File: src/rtl/prog_loader.sv
// prog_loader: length-prefixed byte stream to 16-bit instruction memory writer.
// Holds the CPU in reset until every word of the program has been written.
module prog_loader #(
  parameter int ADDR_W = 8
) (
  input  logic              CLK,
  input  logic              RST,
  input  logic              in_valid,
  input  logic [7:0]        in_data,
  output logic              in_ready,
  input  logic              reload,
  output logic              imem_we,
  output logic [ADDR_W-1:0] imem_addr,
  output logic [15:0]       imem_wdata,
  output logic              cpu_rst,
  output logic              done,
  output logic              err
);

  typedef enum logic [2:0] {
    LEN_HI, LEN_LO, W_HI, W_LO, WRITE, DONE, ERR
  } state_t;

  // Capacity in words; N equal to this is still a legal load.
  localparam logic [16:0] CAP = 17'(1) << ADDR_W;

  state_t              state_q;
  logic [15:0]         cnt_q;
  logic [ADDR_W:0]     idx_q;
  logic [7:0]          whi_q;
  logic                we_q;
  logic [ADDR_W-1:0]   addr_q;
  logic [15:0]         wdata_q;
  logic                cpu_rst_q;
  logic                done_q;
  logic                err_q;

  logic                accept;
  logic [15:0]         n_d;
  logic                last_d;

  // Byte acceptance is a pure decode of the current state.
  always_comb begin
    in_ready = 1'b0;
    unique case (state_q)
      LEN_HI, LEN_LO, W_HI, W_LO: in_ready = 1'b1;
      default:                    in_ready = 1'b0;
    endcase
  end

  assign accept = in_valid && in_ready;
  assign n_d    = {cnt_q[15:8], in_data};
  assign last_d = (17'(idx_q) + 17'd1) == {1'b0, cnt_q};

  // Loader FSM with registered memory-write and CPU-control outputs.
  always_ff @(posedge CLK or posedge RST) begin
    if (RST) begin
      state_q   <= LEN_HI;
      cnt_q     <= '0;
      idx_q     <= '0;
      whi_q     <= '0;
      we_q      <= 1'b0;
      addr_q    <= '0;
      wdata_q   <= '0;
      cpu_rst_q <= 1'b1;
      done_q    <= 1'b0;
      err_q     <= 1'b0;
    end else begin
      we_q <= 1'b0;
      unique case (state_q)
        LEN_HI: begin
          if (accept) begin
            cnt_q[15:8] <= in_data;
            state_q     <= LEN_LO;
          end
        end
        LEN_LO: begin
          if (accept) begin
            cnt_q <= n_d;
            idx_q <= '0;
            if (n_d == 16'd0) begin
              cpu_rst_q <= 1'b0;
              done_q    <= 1'b1;
              state_q   <= DONE;
            end else if ({1'b0, n_d} > CAP) begin
              err_q   <= 1'b1;
              state_q <= ERR;
            end else begin
              state_q <= W_HI;
            end
          end
        end
        W_HI: begin
          if (accept) begin
            whi_q   <= in_data;
            state_q <= W_LO;
          end
        end
        W_LO: begin
          if (accept) begin
            we_q    <= 1'b1;
            addr_q  <= idx_q[ADDR_W-1:0];
            wdata_q <= {whi_q, in_data};
            state_q <= WRITE;
          end
        end
        WRITE: begin
          if (last_d) begin
            cpu_rst_q <= 1'b0;
            done_q    <= 1'b1;
            state_q   <= DONE;
          end else begin
            idx_q   <= idx_q + 1'b1;
            state_q <= W_HI;
          end
        end
        DONE: begin
          if (reload) begin
            cpu_rst_q <= 1'b1;
            done_q    <= 1'b0;
            state_q   <= LEN_HI;
          end
        end
        ERR: begin
          state_q <= ERR;
        end
        default: begin
          state_q <= LEN_HI;
        end
      endcase
    end
  end

  assign imem_we    = we_q;
  assign imem_addr  = addr_q;
  assign imem_wdata = wdata_q;
  assign cpu_rst    = cpu_rst_q;
  assign done       = done_q;
  assign err        = err_q;

endmodule

File: config.mk
export PLATFORM = ihp-sg13g2
export DESIGN_NAME = prog_loader
export DESIGN_NICKNAME = d
export VERILOG_FILES = /design/src/rtl/prog_loader.sv
export SDC_FILE = /design/constraint.sdc
export NUM_CORES = 1
export LEC_CHECK = 0
export BUFFER_PORTS_ARGS = -buffer_cell sg13g2_buf_4
export CAP_MARGIN = 10
export CORE_ASPECT_RATIO = 0.75
export CORE_MARGIN = 22
export CORE_UTILIZATION = 40
export DETAILED_ROUTE_END_ITERATION = 8
export PLACE_DENSITY_LB_ADDON = 0.2
export SLEW_MARGIN = 10
export SYNTH_ARGS = -nofsm -noshare
export SYNTH_HDL_FRONTEND = slang
export SYNTH_SLANG_ARGS = --single-unit
File: constraint.sdc
create_clock -name CLK -period 1.9 [get_ports CLK]
set_input_delay 0.38 -clock CLK [delete_from_list [all_inputs] [get_ports CLK]]
set_output_delay 0.38 -clock CLK [all_outputs]
set_load 0.1 [all_outputs]
; Word-level counts from Yosys, hierarchy flattened
; Index checks and enable logic that the tools add are counted.
[totals]
output_inout_bits = 29
latch_bits = 0
regBits = 64
in_bits = 12
mem_bits_rw = 0
elab_cells = 72
memories = 0
mem_bits_ro = 0
[classes]
mul = 0
n_lt_le_gt_ge = 1
bitwise = 2
n_reduce_logical = 14
n_shift = 0
n_eq_ne = 15
div_mod_pow = 0
n_addsub = 2
muxes = 27
[ops]
columns = op, count
row1 = $mux W3, 8
row2 = $pmux W3 S7, 1
row3 = $mux W9, 2
row4 = $pmux W9 S2, 1
row5 = $eq A10 B16 Y1, 1
row6 = $gt A16 B9 Y1 const B, 1
row7 = $logic_not A16 Y1, 1
row8 = $ne A2 B2 Y1 const B, 8
row9 = $pmux W8 S2, 1
row10 = $mux W1, 11
row11 = $add A9 B1 Y10 const B, 1
row12 = $reduce_and A5 Y1, 2
row13 = $add A9 B1 Y9 const B, 1
row14 = $eq A3 B3 Y1 const B, 3
row15 = $mux W8, 1
row16 = $eq A3 B2 Y1 const B, 2
row17 = $pmux W1 S3, 2
row18 = $reduce_and A2 Y1, 3
row19 = $reduce_and A3 Y1, 2
row20 = $reduce_and A4 Y1, 1
row21 = $reduce_or A4 Y1, 1
row22 = $eq A3 B1 Y1 const B, 1
row23 = $logic_not A3 Y1, 1
row24 = $reduce_bool A3 Y1, 1
row25 = other kinds (3), 4

; Longest topological paths before layout
; Gate-level depths: netlist of run 1.
[logic_depth]
ltp_word = 6
mapped_depth = 10
depth_no_buf = 7

; Worst setup path after synthesis of run 1
; OpenSTA, ideal clock, no wires.
[synth_path]
path_kind = in2reg
start = input in_valid
end = register idx_q[0]
setup_ns = 0.125
arrival_time_ns = 1.234
required_ns = 1.775
setup_slack_ns = 0.540
stages = 7
path_buffers = 2
path_cell_list = nand2_1 -> nor2_1 -> nand2_1 -> buf_1 -> buf_2 -> a22oi_1 -> nand3_1
[synth_between]
elab_chain_cells = 3
[synth_lines]
columns = item, line_no
row1 = start: declaration, 8  ; input logic in_valid,
row2 = $logic_and A1 B1 Y1, 51  ; assign accept = in_valid && in_ready;
row3 = $ne A2 B2 Y1 (no line), --
row4 = $reduce_and A3 Y1 (no line), --
row5 = end signal: assignment, 113  ; idx_q <= idx_q + 1'b1;
row6 = end: declaration, 29  ; logic [ADDR_W:0] idx_q;
; Every way passes these cells.
; A chain may end at the register's enable or synchronous reset.

; Worst setup path in the final report of run 1
[layout_path]
start = register idx_q[0]
end = register idx_q[0]
[layout_between]
elab_chain_cells = 4
elab_cells_between_ends = 7
cone_classes = add/sub (2) / eq/ne (2) / mux (2) / reduce/logical (1)
[layout_lines]
columns = item, line_no
row1 = $add A9 B1 Y10, 53  ; assign last_d = (17'(idx_q) + 17'd1) == {1'b0, cnt_q};
row2 = $eq A10 B16 Y1, 53
row3 = $ne A2 B2 Y1 (no line), --
row4 = $reduce_and A3 Y1 (no line), --
; Parallel ways exist; a longest one is shown, timed or not. The select of a mux whose other input is x is not followed.

==> out/results.txt, run 1 <==
Ys Warns - 1
first-pass GRT wire length - 16.9 mm
Finished Core Util - 0.515
Core Area - 0.0142 sq mm
top sig layer - Metal4
Via Count - 2404
critical path's slowest cell - buf_1
DP HPWL - 8.29 mm
iteration count of the initial detailed-routing pass - 4
failing checks - max-fanout violations
Crit Path Max Fanout - 8
area leader, netlist - dfrbpq_1
Worst-Skew Late Latency - 290 ps
CTS H-tree lvls - 4
Post-Route WL - 10.8 mm
Cells after Synth - 304
largest net degree at the start of global routing - 17
gr ovfl total - 0
crit start category - flip-flop
ant diodes - 0
family with the most delay on the worst path - simple AND/OR/NAND/NOR gates
Commonest cells post-synth - 64 x dfrbpq_1, 48 x mux2_1, 27 x nand2_1, 24 x o21ai_1, 20 x nor2_1
WP buf/inv - 2
Tmin final - 1660 ps
DR vias/cell - 6.28
setup TNS - 0 ps
Num Clock Sinks - 64
skew final - 8.82 ps
Well Taps - 0
min-delay worst type - flip-flop to flip-flop
antenna viol nets, final - 0
fin nets - 397
GPL Wtd Cong - 0.490
top post-synthesis cells by area - dfrbpq_1 54%, mux2_1 15%, o21ai_1 3.7%
Yosys top cell area share - 0.536
final count of negative-setup-slack endpoints - 0
Hold Violations, Final - 0
# IOs - 41
CP Capture Type - flip-flop
Die X - 184 um
syn_nets - 316
Synth Cell Area - 0.00585 sq mm
initial drt markers - 121
CTS tree - built
initial antenna violation count - 0
crit share post-route - 0.872
P&R area growth vs syn - 25.1%
worst-margin pin slew - 381 ps
vias in the first global route - 2561
Avg Cell Area, Syn - 19.2 sq um
PwrDens - 961 mW/mm^2
Final Max Tran Viols - 0
Synth Flop Type - dfrbpq_1
CP max stage delay - 220 ps
status - finished with violations
post-synthesis sequential area ratio - 0.536
PortBufs - 40
share of cells above drive strength 1 - 0.180
Worst-path clk slew - 30 ps
most common cell in the netlist - dfrbpq_1
die height - 149 um
initial core utilization - 0.412
root buffer cell - buf_8
CTS Buf Count - 17
clock buffer depth - 2
max frequency - 603 MHz
post-DR wirelength/cell - 28.1 um
PostCTS Resize Cnt - 0
relative slew slack - 0.848
drt drc - 0
RSZ-0062 raised after global routing - false
CP Class - flip-flop to flip-flop
Critical Path RT - 2070 ps
Routed Metal2 length - 5.18 mm
cts hold-fix bufs - 0
worst path arrival time - 1830 ps
Die Footprint - 0.0273 sq mm
postcts setup bufs - 0
crit-path cells - buf_1, nand4_1, or2_1, o21ai_1, xor2_1, a21oi_2, buf_1, nand4_1, nand3_1
max-fanout violation count - 1
max cap viols - 0
peak supply drop - 0.00759 V
Yosys cell types - 33
routed wl Metal3 - 5.43 mm
Synth Register Bits - 64
GRT Util Overall - 0.0557
Leak - 0.486 uW
Metal4 wire length - 165 um
row cnt - 27
==> where the power goes <==
part / internal (uW) / total [uW] / switching, uW
logic: 878 / 2340 / 1470
registers: 2670 / 2980 / 307
clock network: 1260 / 1710 / 459
==> sequential cells by signal (all words and copies together) (netlist names) <==
name        count
imem_we         1
state_q         3
imem_wdata     16
idx_q           9
done            1
cnt_q          16
whi_q           8
err             1
cpu_rst         1
imem_addr       8
==> cell type report <==
type,count,area (sq um)
sequential,64,3140
clock buffer,17,749
multi-input combinational,218,2510
timing repair buffer,77,878
inverter,7,50.8
fill,788,6890
==> cell usage in the layout (no fill, tap or decap), types with 3 or more instances in the layout <==
cell type  Yosys  routed
xnor2_1        6       6
nor4_1         4       4
buf_1          7      32
and2_1         5       5
mux2_1        48      48
dfrbpq_1      64      64
xor2_1         3       3
buf_4          1      41
nand2b_1       5       5
buf_16         0      16
nand3_1       17      17
nand2_1       27      27
o21ai_1       24      24
a21oi_1       12      12
nor2b_1        5       5
nor3_1         5       5
nand3b_1       7       7
nor2_1        20      20
a22oi_1        4       4
buf_2          5       3
nand4_1        6       6
inv_1          6       6
or3_1          6       6
==> logic make-up after synthesis <==
| logic type | Yosys count | synth area share |
|---|---|---|
| and+or+nand+nor | 116 | 0.182 |
| DFF | 64 | 0.536 |
| muxes | 48 | 0.149 |
| AOI/OAI and AO/OA | 45 | 0.0750 |
| buffers and inverters | 22 | 0.0357 |
| xor gates and xnor gates | 9 | 0.0223 |
==> worst reg2reg max path, stage delays in order (launching register included) <==
cell and delay [ps]:
dfrbpq_1 190, buf_1 170, nand4_1 150, or2_1 160, o21ai_1 120, xor2_1 150, a21oi_2 170, buf_1 220
nand4_1 150, nand3_1 60
==> metrics by stage <==
stage                     total power [uW]  hold WS [ps]  area (sq um)  cells  setup slack [ps]
after floorplan                       4730           299          5850    304               191
after global placement                5330           277          6570    366               224
after detailed placement              5360           290          6570    366               251
after CTS                             7090           282          7320    383               231
after global routing                  7320           286          7320    383              60.8
final                                 7040           289          7320    383               243
==> path summary, 6_finish.rpt <==
check	startpoint	to	slack (ps)	cells after the start
min in group asynchronous	RST	imem_wdata[11]	460	3
worst min register to register	err	err	290	2
worst max register to register	idx_q[0]	idx_q[0]	240	9
max in group asynchronous	RST	idx_q[3]	1110	4
worst max-delay path	idx_q[0]	idx_q[0]	240	9
worst min-delay path	err	err	290	2
==> per-layer routing <==
| metal | GRT usage | vias up |
|---|---|---|
| Metal4 | 0 | 0 |
| Metal1 | - | 1286 |
| Metal5 | 0 | - |
| Metal3 | 0.0990 | 33 |
| Metal2 | 0.127 | 1085 |
Note: power is estimated with default switching activity, not from simulation.
==> run 2: changes to the inputs <==
--- a/config.mk
+++ b/config.mk
@@ -12,6 +12,7 @@
 export CORE_UTILIZATION = 40
 export DETAILED_ROUTE_END_ITERATION = 8
 export PLACE_DENSITY_LB_ADDON = 0.2
+export REMOVE_ABC_BUFFERS = 1
 export SLEW_MARGIN = 10
 export SYNTH_ARGS = -nofsm -noshare
 export SYNTH_HDL_FRONTEND = slang
==> run 2 against run 1 <==
The run still ends with max-fanout violations unresolved; die area unchanged; first-iteration DRC count down 1.7%; clock power about the same; power up 0.11%; sequential share of layout area up 0.15 points; setup slack worse by 3.1 ps; final area down 0.35%; clock-buffer cell count unchanged; critical path type unchanged; critical endpoint is now idx_q[1]; largest cell class unchanged.
==> out/results.txt, run 2 (synthesis gave the netlist of run 1 again) <==
status - finished with violations
failing checks - max-fanout violations
skew final - 18.6 ps
Final Max Tran Viols - 0
Via Count - 2489
vias in the first global route - 2633
Finished Core Util - 0.513
Metal2 Usage GRT - 0.122
die height - 149 um
placed insts - 366
busiest grt layer - Metal2
root buffer cell - buf_8
critical path's slowest cell - buf_1
relative slew slack - 0.848
PostCTS Resize Cnt - 0
Reg power frac - 0.422
Non-Filler Instances - 383
most common cell after layout, fill and taps aside - dfrbpq_1
clock buffer depth - 2
iteration count of the initial detailed-routing pass - 4
min-delay worst type - input pin to flip-flop
antenna viol nets, final - 0
clock power share - 0.245
max cap viols - 0
CTS H-tree lvls - 4
GPL Wtd Cong - 0.490
CP Capture Type - flip-flop
CP Class - flip-flop to flip-flop
max-fanout violation count - 1
postcts setup bufs - 0
setup TNS - 0 ps
fillcell total - 764
Worst-Skew Late Latency - 300 ps
largest net degree at the start of global routing - 17
worst-margin pin slew - 382 ps
Final Instance Area - 0.00729 sq mm
drt drc - 0
Total Power - 7040 uW
Num Clock Sinks - 64
cell mode on critical path - buf_1
Net Sw Power - 2250 uW
initial antenna violation count - 0
gr ovfl total - 0
Die X - 184 um
peak supply drop - 0.0117 V
net switching fraction of the power - 0.319
RSZ-0062 raised after global routing - false
CTS tree - built
DR vias/cell - 6.50
Post-Route WL - 10.7 mm
CTS Buf Count - 17
P&R area growth vs syn - 24.7%
Critical Path RT - 2070 ps
Metal4 GRT Util - 0
crit start category - flip-flop
multi-input logic area - 0.00251 sq mm
post-DR wirelength/cell - 28.0 um
crit-path cells - buf_1, nand2_1, or3_1, a221oi_1, nand4_1, buf_1, buf_1, nor2_1, a21oi_1, o21ai_1
CP max stage delay - 190 ps
logic gate share of total power - 0.333
max frequency - 602 MHz
ant diodes - 0
Worst-path clk slew - 30 ps
family with the most delay on the worst path - buffers and inverters
r2r startpoint - idx_q[1]
first-pass GRT wire length - 16.9 mm
Leak - 0.491 uW
cts hold-fix bufs - 0
row cnt - 27
CP Launch Point - idx_q[1]
WP buf/inv - 3
DP Area - 0.00654 sq mm
worst path arrival time - 1830 ps
initial core utilization - 0.412
GRT Util Overall - 0.0558
Die Footprint - 0.0273 sq mm
Pint - 4790 uW
# IOs - 41
Crit Path Max Fanout - 8
DP HPWL - 8.22 mm
share of cells above drive strength 1 - 0.172
PortBufs - 40
most frequent cells in the layout - 64 x dfrbpq_1, 48 x mux2_1, 40 x buf_4
Reg area - 0.00314 sq mm
PwrDens - 966 mW/mm^2
R2R Setup Slk - 240 ps
Core Area - 0.0142 sq mm
Hold Violations, Final - 0
initial drt markers - 119
GRT Metal3 Usage - 0.103
final count of negative-setup-slack endpoints - 0
crit share post-route - 0.874
fin nets - 397
Hold Crit Start - in_data[5]
Well Taps - 0
Tmin final - 1660 ps
## run 2: metal layers
metal | wire length, um | part of all wire | up-vias
Metal1 | - | - | 1290
Metal2 | 4990 | 0.47 | 1150
Metal3 | 5530 | 0.52 | 47
Metal4 | 192 | 0.018 | 2
Metal5 | 15 | 0.0014 | -
## run 2: final cells by class
class / instances / area share
Sequential cell: 64 / 0.430
Multi-Input combinational cell: 218 / 0.344
Timing Repair Buffer: 77 / 0.117
Clock buffer: 17 / 0.103
Inverter: 7 / 0.00697
## run 2: worst paths after layout
kind	endpoint	cells after the start
max	idx_q[1]	10
max reg2reg	idx_q[1]	10
min in group asynchronous	imem_wdata[9]	2
min	imem_wdata[5]	2
min reg2reg	err	2
max in group asynchronous	cnt_q[0]	4
## run 2: power groups by stage
| stage | sequential [uW] | clock, uW | combinational [uW] |
|---|---|---|---|
| finish | 2970 | 1730 | 2350 |
| global placement | 2980 | 0 | 2350 |
| floorplan | 3780 | 0 | 902 |
| CTS | 2980 | 1740 | 2360 |
| detailed placement | 2990 | 0 | 2360 |
| global route | 3030 | 1810 | 2490 |
## run 2: stage by stage
stage	hold slack [ps]	setup slack, ps
finish	290	240
global route	269	83.5
CTS	281	252
detailed placement	275	252
global placement	283	254
floorplan	299	191
## run 2: worst register-to-register path: stages, from the launching register on
cell and delay, ps:
dfrbpq_1 180, buf_1 170, nand2_1 130, or3_1 160
a221oi_1 180, nand4_1 140, buf_1 190, buf_1 160
nor2_1 80, a21oi_1 80, o21ai_1 50
